## src/rtl/ctl_reg_reader_if.sv

```systemverilog
// Controller-page BRAM port B plus the settings-stream outputs of ctl_reg_reader.
// master = the reader, slave = the BRAM / settings-distribution side.
interface ctl_reg_reader_if;
  logic        bram_en;
  logic        bram_we;
  logic [7:0]  bram_addr;
  logic [15:0] bram_din;
  logic [15:0] bram_dout;
  logic        cfg_valid;
  logic [7:0]  cfg_addr;
  logic [15:0] cfg_data;
  logic [5:0]  update;

  modport master (
    output bram_en, bram_we, bram_addr, bram_din,
    output cfg_valid, cfg_addr, cfg_data, update,
    input  bram_dout
  );

  modport slave (
    input  bram_en, bram_we, bram_addr, bram_din,
    input  cfg_valid, cfg_addr, cfg_data, update,
    output bram_dout
  );
endinterface

```

## src/rtl/ctl_reg_reader.sv

```systemverilog
// Polls the controller register page, streams newly flagged register groups and writes back state/version.
// Optional CTL_READER_ACK_EN: per-group ack toggle register reported in FPGA_STATE[15:8].
module ctl_reg_reader #(
  parameter int unsigned POLL_INTERVAL = 256,
  parameter int unsigned BRAM_LATENCY  = 2,
  parameter logic [7:0]  VERSION_MAJOR = 8'h90,
  parameter logic [7:0]  VERSION_MINOR = 8'h00
) (
  input  logic                    clk,
  input  logic                    rst_n,
  ctl_reg_reader_if.master        bus,
  input  logic [7:0]              fpga_state_in,
  output logic                    force_fan,
  output logic                    busy
);

  typedef enum logic [3:0] {
    INIT, INIT_MAJ, INIT_MIN, IDLE, RD_FLAG, WAIT_FLAG, WR_STATE, SCAN, DRAIN, STROBE
  } state_t;

  state_t      state;
  logic [15:0] poll_cnt;
  logic [1:0]  wait_cnt;
  logic [5:0]  prev_flag;
  logic [5:0]  pending;
  logic [2:0]  grp;
  logic [2:0]  next_grp;
  logic [7:0]  end_addr;
  logic        v1, v2;
  logic [7:0]  a1, a2;
  logic [7:0]  ack_byte;

`ifdef CTL_READER_ACK_EN
  logic [7:0] ack_q;
  assign ack_byte = ack_q;
`else
  assign ack_byte = 8'h00;
`endif

  function automatic logic [2:0] lowest_bit(input logic [5:0] p);
    logic [2:0] r;
    r = 3'd0;
    for (int i = 5; i >= 0; i--) begin
      if (p[i]) r = 3'(i);
    end
    return r;
  endfunction

  function automatic logic [7:0] grp_lo(input logic [2:0] g);
    case (g)
      3'd0:    return 8'h20;
      3'd1:    return 8'h50;
      3'd2:    return 8'h40;
      3'd3:    return 8'hE0;
      3'd4:    return 8'hF0;
      3'd5:    return 8'h10;
      default: return 8'h20;
    endcase
  endfunction

  function automatic logic [7:0] grp_hi(input logic [2:0] g);
    case (g)
      3'd0:    return 8'h30;
      3'd1:    return 8'h68;
      3'd2:    return 8'h44;
      3'd3:    return 8'hE1;
      3'd4:    return 8'hF7;
      3'd5:    return 8'h13;
      default: return 8'h30;
    endcase
  endfunction

  assign next_grp = lowest_bit(pending);

  // Each state's bus cycle is set up on the edge that enters it, so every port output is a flop.
  always_ff @(posedge clk or negedge rst_n) begin
    if (!rst_n) begin
      state         <= INIT;
      poll_cnt      <= '0;
      wait_cnt      <= '0;
      prev_flag     <= '0;
      pending       <= '0;
      grp           <= '0;
      end_addr      <= '0;
      force_fan     <= 1'b0;
      busy          <= 1'b0;
      bus.bram_en   <= 1'b0;
      bus.bram_we   <= 1'b0;
      bus.bram_addr <= '0;
      bus.bram_din  <= '0;
      bus.update    <= '0;
`ifdef CTL_READER_ACK_EN
      ack_q         <= '0;
`endif
    end else begin
      bus.update <= '0;
      case (state)
        INIT: begin
          bus.bram_en   <= 1'b1;
          bus.bram_we   <= 1'b1;
          bus.bram_addr <= 8'h02;
          bus.bram_din  <= {8'h00, VERSION_MAJOR};
          busy          <= 1'b1;
          state         <= INIT_MAJ;
        end
        INIT_MAJ: begin
          bus.bram_addr <= 8'h03;
          bus.bram_din  <= {8'h00, VERSION_MINOR};
          state         <= INIT_MIN;
        end
        INIT_MIN: begin
          bus.bram_en   <= 1'b0;
          bus.bram_we   <= 1'b0;
          bus.bram_addr <= '0;
          bus.bram_din  <= '0;
          busy          <= 1'b0;
          state         <= IDLE;
        end
        IDLE: begin
          if (poll_cnt == 16'(POLL_INTERVAL - 1)) begin
            poll_cnt      <= '0;
            bus.bram_en   <= 1'b1;
            bus.bram_addr <= 8'h00;
            busy          <= 1'b1;
            state         <= RD_FLAG;
          end else begin
            poll_cnt <= poll_cnt + 16'd1;
          end
        end
        RD_FLAG: begin
          bus.bram_en <= 1'b0;
          wait_cnt    <= '0;
          state       <= WAIT_FLAG;
        end
        WAIT_FLAG: begin
          if (wait_cnt == 2'(BRAM_LATENCY - 1)) begin
            pending       <= bus.bram_dout[5:0] & ~prev_flag;
            prev_flag     <= bus.bram_dout[5:0];
            force_fan     <= bus.bram_dout[13];
            bus.bram_en   <= 1'b1;
            bus.bram_we   <= 1'b1;
            bus.bram_addr <= 8'h01;
            bus.bram_din  <= {ack_byte, fpga_state_in};
            state         <= WR_STATE;
          end else begin
            wait_cnt <= wait_cnt + 2'd1;
          end
        end
        WR_STATE: begin
          bus.bram_we  <= 1'b0;
          bus.bram_din <= '0;
          if (pending != '0) begin
            grp           <= next_grp;
            bus.bram_addr <= grp_lo(next_grp);
            end_addr      <= grp_hi(next_grp);
            state         <= SCAN;
          end else begin
            bus.bram_en   <= 1'b0;
            bus.bram_addr <= '0;
            busy          <= 1'b0;
            state         <= IDLE;
          end
        end
        SCAN: begin
          if (bus.bram_addr == end_addr) begin
            bus.bram_en <= 1'b0;
            wait_cnt    <= '0;
            state       <= DRAIN;
          end else begin
            bus.bram_addr <= bus.bram_addr + 8'd1;
          end
        end
        DRAIN: begin
          // Hold the strobe until the last word of the group has left the read pipeline.
          if (wait_cnt == 2'(BRAM_LATENCY - 1)) begin
            bus.update[grp] <= 1'b1;
            pending[grp]    <= 1'b0;
`ifdef CTL_READER_ACK_EN
            ack_q[grp]      <= ~ack_q[grp];
`endif
            state           <= STROBE;
          end else begin
            wait_cnt <= wait_cnt + 2'd1;
          end
        end
        STROBE: begin
          if (pending != '0) begin
            grp           <= next_grp;
            bus.bram_en   <= 1'b1;
            bus.bram_addr <= grp_lo(next_grp);
            end_addr      <= grp_hi(next_grp);
            state         <= SCAN;
          end else begin
            bus.bram_addr <= '0;
            busy          <= 1'b0;
            state         <= IDLE;
          end
        end
        default: state <= INIT;
      endcase
    end
  end

  // Scan reads ride a delay line so their address lines up with the BRAM data.
  always_ff @(posedge clk or negedge rst_n) begin
    if (!rst_n) begin
      v1 <= 1'b0;
      v2 <= 1'b0;
      a1 <= '0;
      a2 <= '0;
    end else begin
      v1 <= (state == SCAN);
      a1 <= bus.bram_addr;
      v2 <= v1;
      a2 <= a1;
    end
  end

  assign bus.cfg_valid = (BRAM_LATENCY == 1) ? v1 : v2;
  assign bus.cfg_addr  = (BRAM_LATENCY == 1) ? a1 : a2;
  assign bus.cfg_data  = bus.cfg_valid ? bus.bram_dout : 16'h0000;

endmodule
```

## src/flat_wrapper.sv

```systemverilog
// flat-port wrapper written by rule: the top's interface ports become plain ports
module ctl_reg_reader_flat 
#(
  parameter int unsigned POLL_INTERVAL = 256,
  parameter int unsigned BRAM_LATENCY  = 2,
  parameter logic [7:0]  VERSION_MAJOR = 8'h90,
  parameter logic [7:0]  VERSION_MINOR = 8'h00
)
  (clk, rst_n, fpga_state_in, force_fan, busy, bus_bram_en, bus_bram_we, bus_bram_addr, bus_bram_din, bus_cfg_valid, bus_cfg_addr, bus_cfg_data, bus_update, bus_bram_dout);
  ctl_reg_reader_if bus_i ();
  input  logic clk;
  input  logic rst_n;
  input  logic [7:0] fpga_state_in;
  output logic force_fan;
  output logic busy;
  output wire logic [$bits(bus_i.bram_en)-1:0] bus_bram_en;
  output wire logic [$bits(bus_i.bram_we)-1:0] bus_bram_we;
  output wire logic [$bits(bus_i.bram_addr)-1:0] bus_bram_addr;
  output wire logic [$bits(bus_i.bram_din)-1:0] bus_bram_din;
  output wire logic [$bits(bus_i.cfg_valid)-1:0] bus_cfg_valid;
  output wire logic [$bits(bus_i.cfg_addr)-1:0] bus_cfg_addr;
  output wire logic [$bits(bus_i.cfg_data)-1:0] bus_cfg_data;
  output wire logic [$bits(bus_i.update)-1:0] bus_update;
  input wire logic [$bits(bus_i.bram_dout)-1:0] bus_bram_dout;
  assign bus_bram_en = bus_i.bram_en;
  assign bus_bram_we = bus_i.bram_we;
  assign bus_bram_addr = bus_i.bram_addr;
  assign bus_bram_din = bus_i.bram_din;
  assign bus_cfg_valid = bus_i.cfg_valid;
  assign bus_cfg_addr = bus_i.cfg_addr;
  assign bus_cfg_data = bus_i.cfg_data;
  assign bus_update = bus_i.update;
  assign bus_i.bram_dout = bus_bram_dout;
  ctl_reg_reader #(.POLL_INTERVAL(POLL_INTERVAL), .BRAM_LATENCY(BRAM_LATENCY), .VERSION_MAJOR(VERSION_MAJOR), .VERSION_MINOR(VERSION_MINOR)) u_core (.clk(clk), .rst_n(rst_n), .bus(bus_i), .fpga_state_in(fpga_state_in), .force_fan(force_fan), .busy(busy));
endmodule
```

## config.mk

```make
export PLATFORM = asap7
export DESIGN_NAME = ctl_reg_reader_flat
export DESIGN_NICKNAME = d
export VERILOG_FILES = /design/src/rtl/ctl_reg_reader_if.sv /design/src/rtl/ctl_reg_reader.sv /design/src/flat_wrapper.sv
export SDC_FILE = /design/constraint.sdc
export NUM_CORES = 1
export LEC_CHECK = 0
export BUFFER_PORTS_ARGS = -buffer_cell BUFx2_ASAP7_75t_R
export CELL_PAD_IN_SITES_DETAIL_PLACEMENT = 2
export CELL_PAD_IN_SITES_GLOBAL_PLACEMENT = 2
export CORE_ASPECT_RATIO = 0.9
export CORE_MARGIN = 1
export CORE_UTILIZATION = 38
export CORNER = WC
export CTS_CLUSTER_SIZE = 40
export DETAILED_ROUTE_END_ITERATION = 10
export GPL_ROUTABILITY_DRIVEN = 0
export GPL_TIMING_DRIVEN = 0
export MAX_ROUTING_LAYER = M5
export PLACE_DENSITY_LB_ADDON = 0.1
export RECOVER_POWER = 100
export SKIP_LAST_GASP = 1
export SLEW_MARGIN = 10
export SYNTH_ARGS = -nofsm -noshare
export SYNTH_HDL_FRONTEND = slang
export SYNTH_SLANG_ARGS = --single-unit
```

## constraint.sdc

```tcl
# times in ps, capacitances in fF
create_clock -name clk -period 610 [get_ports clk]
set_clock_uncertainty 15 [all_clocks]
set_input_delay 0 -clock clk [delete_from_list [all_inputs] [get_ports clk]]
set_output_delay 0 -clock clk [all_outputs]
set_load 1 [all_outputs]
```

### Yosys cells after proc, flatten, opt, wreduce, memory -nomap -nowiden

Index checks and enable logic that the tools add are counted.

| word-level totals | value |
|---|---|
| logic and storage cells | 119 |
| register bits | 97 |
| input port bits | 26 |
| output and inout port bits | 59 |

| cells by class | value |
|---|---|
| add/sub/neg operators | 3 |
| reductions and logical operators | 25 |
| bitwise gates (word level) | 4 |
| mux-type cells | 41 |
| magnitude comparators | 2 |
| eq/ne operators | 26 |

Operator list:

| cell | number |
|---|---|
| one-hot mux 8 bit (5 select lines) | 2 |
| one-hot mux 8 bit (7 select lines) | 1 |
| 2-to-1 mux 16 bit | 3 |
| one-hot mux 16 bit (3 select lines) | 1 |
| one-hot mux 4 bit (9 select lines) | 1 |
| 2-to-1 mux 8 bit | 4 |
| 2-to-1 mux 6 bit | 4 |
| 2-to-1 mux 3 bit | 7 |
| adder 16 x 1 -> 16 bit, second input constant | 1 |
| equality test 16 x 8 -> 1 bit, second input constant | 1 |
| equality test 4 x 3 -> 1 bit, second input constant | 4 |
| 2-to-1 mux 4 bit | 4 |
| nonzero test 7 bit | 2 |
| AND 6 bit | 2 |
| NOT 6 bit | 2 |
| one-hot mux 6 bit (2 select lines) | 1 |
| inequality test 2 x 1 -> 1 bit, second input constant | 5 |
| AND reduction 3 bit | 3 |
| nonzero test 3 bit | 3 |
| adder 8 x 1 -> 8 bit, second input constant | 1 |
| equality test 4 x 2 -> 1 bit, second input constant | 2 |
| equality test 4 bit, second input constant | 2 |
| equality test 8 bit | 1 |
| inequality test 2 bit, second input constant | 4 |
| 25 further kinds | 40 |

### Logic depth before layout (Yosys ltp)

Gate-level depths: netlist of the first run.

| depth | value |
|---|---|
| word-level depth | 10 |
| mapped depth | 10 |
| mapped depth without buffers | 7 |

### Least setup slack after synthesis of the first run

Ideal clock, no wire load.

| timing | value |
|---|---|
| path type | register to register |
| start | reg u_core.poll_cnt[4] |
| end | reg u_core.bus.bram_addr[2] (netlist name) |
| period minus slack after synthesis | 521.8 ps |
| setup time | 36.5 ps |
| cell stages (with the launch flop) | 7 |
| arrival time | 470.3 ps |
| data required time | 558.5 ps |
| setup slack | 88.2 ps |
| cell sequence | DFFASRHQNx1 -> OR4x1 -> OR5x1 -> OA21x2 -> AO221x2 -> OR5x1 -> NAND2x1 |

| on the way | value |
|---|---|
| word-level cells in the longest chain between the ends | 3 |

RTL lines:

| item | line | text |
|---|---|---|
| start: declaration | ctl_reg_reader.sv:22 | `logic [15:0] poll_cnt;` |
| start signal: assignment | ctl_reg_reader.sv:127 | `poll_cnt <= poll_cnt + 16'd1;` |
| equality test 16 x 8 -> 1 bit | ctl_reg_reader.sv:120 | `if (poll_cnt == 16'(POLL_INTERVAL - 1)) begin` |
| inequality test 2 x 1 -> 1 bit (no line) | - |  |
| AND reduction 4 bit (no line) | - |  |

Every way passes these cells.
A chain may end at the register's enable or synchronous reset.

### Final worst setup path of the first run

| timing | value |
|---|---|
| start | reg u_core.state[0] |
| end | reg u_core.bus.bram_din[2] (netlist name) |

| on the way | value |
|---|---|
| word-level cells in the longest chain between the ends | 4 |

RTL lines:

| item | line | text |
|---|---|---|
| start: declaration | ctl_reg_reader.sv:21 | `state_t state;` |
| start signal: assignment | ctl_reg_reader.sv:78 | `state <= INIT;` |
| start signal: assignment | ctl_reg_reader.sv:104 | `state <= INIT_MAJ;` |
| start signal: assignment | ctl_reg_reader.sv:109 | `state <= INIT_MIN;` |
| equality test 4 x 1 -> 1 bit (tied with other cells) | ctl_reg_reader.sv:97 | `case (state)` |
| OR reduction 3 bit (no line) | - |  |
| nonzero test 3 bit (no line) | - |  |
| AND reduction 2 bit (no line) | - |  |

Parallel ways exist; a longest one is shown, timed or not.

==> results of run 1 <==
==> critical path, stage by stage (launching register included) <==
cell,delay (ps)
DFFASRHQNx1,98
BUFx2,55
INVx1,68
AND4x1,74
AND2x2,64
AO21x1,67
AND3x1,49
BUFx2,28
AO21x1,23
==> power by group <==
group | switching, mW | internal, mW
clock | 0.0439 | 0.0371
sequential | 0 | 0.0743
combinational | 0.00793 | 0.00482
total | 0.0518 | 0.116
==> sequential cells by signal, summed over array words and instances, names as in the netlist, 2 cells and up <==
register              flops
u_core.bus.bram_din       8
u_core.wait_cnt           2
u_core.a1                 8
u_core.bus.bram_addr      8
u_core.state              4
u_core.pending            6
u_core.end_addr           8
u_core.poll_cnt          16
u_core.grp                2
u_core.bus.update         6
u_core.bus.cfg_addr       8
u_core.prev_flag          6
==> layout make-up <==
type / count / area, um^2 / area share (%)
repair buffers: 131 / 9.550 / 11.34
tie cells: 96 / 4.199 / 4.986
well taps: 92 / 2.683 / 3.186
multi-input cells: 269 / 27.61 / 32.79
flip-flops and latches: 88 / 33.36 / 39.61
clock inverters: 2 / 0.1458 / 0.1731
plain buffers: 30 / 2.231 / 2.649
inverters: 66 / 2.887 / 3.428
clock buffers: 13 / 1.545 / 1.835
==> worst paths after layout <==
check / end / slack [ps] / cells past startpoint
worst min register to register: u_core.bus.cfg_addr[4] / 48 / 1
worst min-delay path: u_core.prev_flag[3] / 4 / 5
min in group clk: u_core.bus.bram_din[0] / 13 / 6
worst max register to register: u_core.bus.bram_din[2] / 38 / 8
max in group asynchronous: u_core.poll_cnt[8] / 361 / 6
worst max-delay path: u_core.bus.bram_din[2] / 38 / 8
==> placed cells by master, fill, tap and decap left out, drive strengths merged <==
master,n
NOR2,16
OR4,8
DFFASRHQN,88
AO33,1
AND2,30
NOR3,1
AND5,3
OA21,15
AND4,10
AOI21,9
NAND3,1
MAJ,1
TIELO,8
OR5,5
OR3,24
AO221,2
BUF,174
OAI22,3
AOI211,2
AOI22,1
NAND2,18
INV,68
AO21,49
XNOR2,11
AO22,1
AND3,19
OA211,2
AO211,1
OR2,7
AO32,9
TIEHI,88
OAI21,10
XOR2,10
==> stage by stage <==
stage	hold slack, ps	instances
after global placement	25.46	717
after CTS	3.855	787
after global routing	5.973	787
after detailed placement	2.043	719
final	3.975	787
after floorplan	-43.25	549
==> logic make-up after synthesis <==
group	after synthesis
buf+inv	96
xor+xnor	21
simple gates	142
flops	88
other cells	2
fa+ha+maj	1
compound gates	105
==> per-layer routing <==
layer | track usage, % | share of wire [%] | vias to the layer above
M4 | 3.358 | 8.3 | 36
M7 | - | 0 | -
M2 | 19.97 | 40 | 2847
M5 | 2.449 | 2.3 | 0
M1 | - | - | 1891
M3 | 17.90 | 50 | 224
M6 | - | 0 | 0
==> metrics.txt, run 1 <==
run status complete, no violations; largest family of logic cells by synthesized area simple AND/OR/NAND/NOR gates; # IOs 85; most frequent cells after synthesis 88 x DFFASRHQNx1, 64 x INVx1, 49 x AO21x1, 30 x AND2x2, 27 x BUFx2; synth top area cells DFFASRHQNx1 50%, AO21x1 6.5%, INVx1 4.2%; #FFs+latches synth 88; DR iter-0 viols 119; number of library cell types mapped by synthesis 37; later-pin clock latency in the skew report between 90 and 100 ps; post-layout min period 571.8 ps; core area 172.4 um^2; Final Hold Viols 0; Req. time, crit path 662 ps; routed vias/inst 6.351; setup_tns 0 ps; Pre-antenna DRT Iters 3; post-synth top area cell DFFASRHQNx1; ant diodes 0; Max H-tree Level 3; Post-DP Area 79.27 um^2; clock buffer depth 2; slew at the pin with the worst max-slew slack about 240 ps; Post-Layout Inst Area about 84 um^2; number of routed nets with antenna violations 0; vias in the first global route approximately 5100; # fillers 1189; cts bufs inserted 9; Die W 15.92 um; Tcrit/Tclk final 93.74%; fin. max-slew vios 0; Residual DRC 0; simple logic cell fraction of the synthesized area about a fifth; final core utilization around half; Post-Syn Instances about 460; share of cells above drive strength 1 between 30% and 40%; drt wl/cell ~2.1 um; post-CTS setup buffers 0; PostCTS Resize Cnt 0; Worst R2R Start u_core.state[0]; most common cell in the netlist DFFASRHQNx1; Max Cap Violations 0; Avg Cell Area, Syn around 0.15 um^2; input/output buffers 76; Max rail drop VDD 0.7026 mV; sequential-to-total area share from yosys stat around 50%; largest net degree at the start of global routing 35; Max Fanout on Critical Path 10; Sink Count between 80 and 90; Relative slew margins 24.34%; die area approximately 230 um^2; Max Freq between 1500 and 2000 MHz; Syn Std Cell Area about 66 um^2; CP Capture Type register; post-synthesis compound-gate area fraction 16.70%; CTS Hold Bufs 53; first-pass GRT wire length 2608 um; M4 Wirelength between 100 and 150 um; final setup vio count 0; Power Dens Cells 2007 nW/um^2; ys flop type DFFASRHQNx1; Layout area overhead 27.11%; HPWL after detailed placement 1133 um; Root Buffer BUFx4; Pwr Total 0.1690 mW; xor-xnor portion of the synthesized cell area under 10%; pre-CTS setup slack between 50 and 60 ps; routed wl M3 about 810 um; Synth top area share between 50% and 60%; Initial Util between 30% and 40%; adder-cell area share of the yosys netlist less than 1%; via count around 5000; Yosys warnings 1; remaining global-route overflow 0; final worst slack about 38 ps; clock-pin slew on the worst setup and hold paths ~40 ps; worst hold path type in2async; M2 wire length around 650 um; CP Data Arrival Time around 620 ps; GRT Total Usage between 10% and 20%; Crit. Startpoint u_core.state[0]; final WL around 1600 um; die height 14.53 um; crit path kind reg2reg; Pleak 1036 nW; CTS tree done; Core Rows between 40 and 50; Startpoint Class register; Nets approximately 700; RSZ-0062 raised after global routing no; Synth async-reset ratio between 90% and 100%
(Power assumes the default switching activity.)
==> run 2, diff against run 1 <==
Settings changed: PLACE_DENSITY set to 0.92, PLACE_DENSITY_LB_ADDON 0.1 to unset.
==> run 2 against run 1 <==
Sequential power about the same. Fmax decreased by 1.1%. Power decreased by 3.0%. Combinational power about the same. Critical endpoint is now u_core.poll_cnt[7].
==> metrics.txt, run 2 (synthesized netlist as in run 1, its figures left out) <==
run status complete, no violations; die height 14.53 um (unchanged); # IOs 85 (unchanged); die area 231.2 um^2 (unchanged); post-CTS setup buffers 0 (unchanged); Post-DP Area 79.26 um^2 (about the same); clock-pin slew on the worst setup and hold paths 37 ps (-3 ps); critical path's slowest cell OR5x1; crit path kind reg2reg; DR iter-0 viols 134 (+13%); Nets 717 (unchanged); largest net degree at the start of global routing 37 (+5.7%); ant diodes 0 (unchanged); Final Hold Viols 0 (unchanged); most common library cell in the layout ignoring fill and taps BUFx2; Max H-tree Level 3 (unchanged); Layout area overhead 26.96%; Max Cap Violations 0 (unchanged); worst hold path type in2async; Post-Layout Inst Area 84.11 um^2 (-0.12%); Startpoint Class register; Power Dens Cells 1949 nW/um^2 (-2.9%); Gate power share 8.3% (+0.3 points); final hold slack 8.631 ps (+4.656 ps); Root Buffer BUFx4; HPWL after detailed placement 1167 um (+3.0%); first-pass GRT wire length 2629 um (+0.81%); switching power 0.04939 mW (-4.6%); slew at the pin with the worst max-slew slack 250.0 ps (+7.851 ps); sequential power share 45.4% (+1.3 points); Residual DRC 0 (unchanged); CP Capture Type register; Biggest register u_core.poll_cnt; setup_tns 0 ps (unchanged); remaining global-route overflow 0 (unchanged); Bufs and invs on worst path 2 (-1); drt wl/cell 2.074 um (-0.43%); Clock power frac 46.2% (-1.7 points); most frequent cells in the layout 163 x BUFx2, 88 x DFFASRHQNx1, 88 x TIEHIx1; Die W 15.92 um (unchanged); fin. max-slew vios 0 (unchanged); PostCTS Resize Cnt 0 (unchanged); Initial Util 38.44% (unchanged); Pre-antenna DRT Iters 3 (unchanged); routed vias/inst 6.327 (-0.38%); final WL 1632 um (-0.43%); vias in the first global route 5149 (+0.86%); CP cell instances BUFx2, INVx1, OR4x1, OR5x1, OR3x1, OR2x2, XOR2x2; share of cells above drive strength 1 36.55% (unchanged); R2R Path End u_core.poll_cnt[7]; non-filler cells, final 787 (unchanged); clock buffer depth 2 (unchanged); R2R setup slack 32 ps (-6 ps); # fillers 1222 (+2.8%); input/output buffers 76 (unchanged); CP Capture Point u_core.poll_cnt[7]; Placed Instances 719 (unchanged); RSZ-0062 raised after global routing no; Pwr Total 0.1640 mW (-3.0%); Switching Share 30.12% (-0.52 points); core area 172.4 um^2 (unchanged); Req. time, crit path 660 ps (-2 ps); via count 4979 (-0.38%); Sink Count 88 (unchanged); CP Data Arrival Time 629 ps (+4 ps); Max Fanout on Critical Path 10 (unchanged); final setup vio count 0 (unchanged); later-pin clock latency in the skew report 94 ps (about the same); crit-path max cell delay 96 ps (-2 ps); Crit. Startpoint u_core.state[2]; Pleak 1033 nW (-0.27%); Relative slew margins 21.89% (-2.5 points); reg2reg path depth 7 (-1); Tcrit/Tclk final 94.79% (+1.0 points); Core Rows 46 (unchanged); Stages on worst setup path 7 (-1); CP delay by family, top simple AND/OR/NAND/NOR gates; CTS tree done; Worst R2R Start u_core.state[2]; cts bufs inserted 9 (unchanged); number of routed nets with antenna violations 0 (unchanged); GRT Total Usage 11.65% (+0.047 points); post-layout min period 578.2 ps (+6.388 ps); max FFs per register 16 (unchanged); Max Freq 1729 MHz (-1.1%); internal power 0.1136 mW (-2.3%); Max rail drop VDD 0.7151 mV (+1.8%)
run 2: cell count changes in the layout (fill, tap and decap cells not counted):
cell,delta
BUFx2,+2
INVx3,-2
BUFx10,-1
BUFx4,+1
run 2: cell type report:
class                           instances  area (um^2)  area share (%)
Buffer                                 30        2.231           2.652
Clock buffer                           15        1.560           1.855
Inverter                               66        2.887           3.432
Multi-Input combinational cell        269        27.61           32.83
Sequential cell                        88        33.36           39.66
Tap cell                               92        2.683           3.189
Tie cell                               96        4.199           4.992
Timing Repair Buffer                  131        9.579           11.39
run 2: worst min path at each step:
| stage | slack [ps] | end | cells after the start |
|---|---|---|---|
| 2_1_floorplan | -43 | u_core.a1[0] | 0 |
| 3_3_place_gp | 26 | u_core.prev_flag[1] | 2 |
| 3_5_place_dp | 9 | u_core.bus.cfg_addr[7] | 1 |
| 4_1_cts | 1 | u_core.prev_flag[5] | 5 |
| 5_1_grt | 7 | u_core.a1[6] | 5 |
| 6_report | 9 | u_core.bus.cfg_addr[7] | 5 |
run 2: tightest hold or removal path: stages:
cell and delay (ps):
BUFx2 19, BUFx2 23, BUFx2 23, BUFx4 31
BUFx2 74
run 2: power groups by stage:
stage | Combinational (mW) | Sequential, mW | Clock (mW)
floorplan | 0.00449 | 0.0769 | 0
global placement | 0.00948 | 0.0770 | 0
detailed placement | 0.0107 | 0.0769 | 0
CTS | 0.0140 | 0.0745 | 0.0772
global route | 0.0147 | 0.0744 | 0.0816
finish | 0.0136 | 0.0745 | 0.0758
run 2: layer usage:
metal | wire length [um] | vias up | GRT usage, %
M4 | 151 | 36 | 3.514
M1 | - | 1891 | -
M7 | 0 | - | -
M5 | 37 | 0 | 2.395
M2 | 615 | 2819 | 18.65
M3 | 828 | 233 | 19.05
M6 | 0 | 0 | -
run 2: timing repair:
item / CTS / global route
hold buffers: 52 / 1
setup endpoints to repair: 0 / 0
endpoints found under the hold margin: 109 / 2
run 2: metrics by stage:
step,util [%],worst slack (ps)
global placement,45.59,62.08
global route,48.80,12.40
CTS,49.09,41.24
finish,48.80,31.79
floorplan,-,88.22
detailed placement,45.98,48.13
==> run 3, diff against run 2 <==
Settings changed: CORE_UTILIZATION 38 to 39, CTS_BUF_LIST set to BUFx4_ASAP7_75t_R BUFx8_ASAP7_75t_R, PLACE_DENSITY 0.92 to 0.94.
==> run 3 against run 2 <==
First-iteration DRC count increased by 13%. Sequential power about the same. Count of clock-buffer cells in the layout decreased by 5. Largest power group unchanged. Fmax decreased by 0.54%. Combinational power about the same. Utilization increased by 2.2 points. Cell area increased by 0.55%. Non-clock buffer count unchanged. Sequential share of layout area decreased by 0.22 points.
==> metrics.txt, run 3 (synthesized netlist as in run 1, its figures left out) <==
final hold slack 0.6570 ps (-7.974 ps); Initial Util 39.91% (+1.5 points); GRT Total Usage 12.70% (+1.0 points); sequential power share 43.9% (-1.5 points); final WL 1780 um (+9.1%); M4 Wirelength 166 um (+9.9%); cts bufs inserted 9 (unchanged); CTS Hold Bufs 53 (+1.9%); # IOs 85 (unchanged); first-pass GRT wire length 2794 um (+6.3%); Pleak 1035 nW (+0.22%); max FFs per register 16 (unchanged); DR iter-0 viols 152 (+13%); number of routed nets with antenna violations 0 (unchanged); post-CTS setup buffers 0 (unchanged); Sink Count 88 (unchanged); CTS tree done; PostCTS Resize Cnt 0 (unchanged); crit path kind reg2reg; Nets 717 (unchanged); Startpoint Class register; clock buffer depth 2 (unchanged); # fillers 1158 (-5.2%); input/output buffers 76 (unchanged); R2R setup slack 29 ps (-3 ps); largest net degree at the start of global routing 37 (unchanged); clock-pin slew on the worst setup and hold paths 45 ps (+7 ps); post-layout min period 581.4 ps (+3.150 ps); ant diodes 0 (unchanged); Biggest register u_core.poll_cnt; via count 5186 (+4.2%); CP Capture Type register; Req. time, crit path 663 ps (+3 ps); die area 226.1 um^2 (-2.2%); drt wl/cell 2.265 um (+9.2%); vias in the first global route 5041 (-2.1%); final worst slack 28.64 ps (-3.150 ps); Pwr Total 0.1691 mW (+3.1%); Power Dens Cells 2000 nW/um^2 (+2.6%); setup_tns 0 ps (unchanged); final core utilization 50.95% (+2.2 points); share of cells above drive strength 1 36.64% (+0.091 points); Max Freq 1720 MHz (-0.54%); Core Rows 45 (-2.2%); core area 166.0 um^2 (-3.7%); routed wl M3 923 um (+11%); Max H-tree Level 3 (unchanged); most frequent cells in the layout 159 x BUFx2, 88 x DFFASRHQNx1, 88 x TIEHIx1; internal power 0.1093 mW (-3.8%); Max Cap Violations 0 (unchanged); fin. max-slew vios 0 (unchanged); Relative slew margins 21.26% (-0.63 points); Root Buffer BUFx4; Final Hold Viols 0 (unchanged); M2 wire length 660 um (+7.3%); RSZ-0062 raised after global routing no; Pre-antenna DRT Iters 4 (+1); final setup vio count 0 (unchanged); remaining global-route overflow 0 (unchanged); die height 14.36 um (-1.1%); pre-CTS setup slack 52.57 ps (+4.437 ps); routed vias/inst 6.598 (+4.3%); Die W 15.74 um (-1.1%); Residual DRC 0 (unchanged); worst hold path type in2async; Max Fanout on Critical Path 10 (unchanged); HPWL after detailed placement 1194 um (+2.3%); slew at the pin with the worst max-slew slack 252.0 ps (+2.011 ps); Clock power frac 47.9% (+1.7 points); Layout area overhead 27.66%; Max rail drop VDD 0.7330 mV (+2.5%); Tcrit/Tclk final 95.31% (+0.52 points); Switching Share 34.78% (+4.7 points); later-pin clock latency in the skew report 98 ps (+4 ps); CP Data Arrival Time 635 ps (+6 ps); switching power 0.05883 mW (+19%); most common library cell in the layout ignoring fill and taps BUFx2; Gate power share 8.2% (about the same); run status complete, no violations
==> run 3: cell count changes in the layout (fill, tap and decap cells not counted) <==
cell	before	now
BUFx2	163	159
CKINVDCx5p33	0	2
INVx4	0	2
INVx5	0	2
BUFx3	0	1
BUFx4f	1	0
BUFx8	2	1
==> run 3: area by class of cell <==
| cell class | count | area (um^2) | share of cell area, % |
|---|---|---|---|
| flip-flops and latches | 88 | 33.36 | 39.44 |
| multi-input cells | 269 | 27.61 | 32.65 |
| repair buffers | 131 | 9.579 | 11.33 |
| tie cells | 96 | 4.199 | 4.965 |
| inverters | 66 | 2.887 | 3.413 |
| well taps | 90 | 2.624 | 3.103 |
| plain buffers | 30 | 2.202 | 2.603 |
| clock buffers | 10 | 1.094 | 1.293 |
| clock inverters | 6 | 1.021 | 1.207 |
==> run 3: metrics by stage <==
| stage | cell area [um^2] | instances |
|---|---|---|
| 2_1_floorplan | 70.36 | 549 |
| 3_3_place_gp | 78.53 | 715 |
| 3_5_place_dp | 79.20 | 717 |
| 4_1_cts | 85.18 | 786 |
| 5_1_grt | 84.58 | 786 |
| 6_report | 84.58 | 786 |
==> run 3: path summary, 6_finish.rpt <==
kind	cells after the start	to	from
setup / recovery	7	u_core.poll_cnt[7]	u_core.state[2]
hold / removal	5	u_core.bus.cfg_addr[4]	rst_n
setup reg to reg	7	u_core.poll_cnt[7]	u_core.state[2]
hold reg to reg	1	u_core.bus.cfg_addr[4]	u_core.a1[4]
max in group asynchronous	6	u_core.bus.bram_din[3]	rst_n
min in group clk	6	u_core.bus.bram_din[1]	fpga_state_in[1]
==> run 3: per-layer routing <==
metal	vias to the layer above	part of all wire, %	global-route usage [%]
M5	0	1.7	1.831
M6	0	0	-
M1	1892	-	-
M3	318	52	20.82
M2	2929	37	20.80
M7	-	0	-
M4	47	9.3	3.930
==> run 3: power by group through the flow <==
stage	Combinational [mW]	Clock (mW)	Sequential, mW
6_report	0.0138	0.0810	0.0743
3_3_place_gp	0.00949	0	0.0770
4_1_cts	0.0141	0.0817	0.0743
3_5_place_dp	0.0108	0	0.0769
2_1_floorplan	0.00449	0	0.0769
5_1_grt	0.0148	0.0862	0.0743
==> run 3: critical path, cell delays in order (launching register included) <==
cell and delay [ps]:
DFFASRHQNx1 88, BUFx2 59, INVx1 51, OR4x1 88, OR5x1 96, OR3x1 62
OR2x2 42, XOR2x2 48
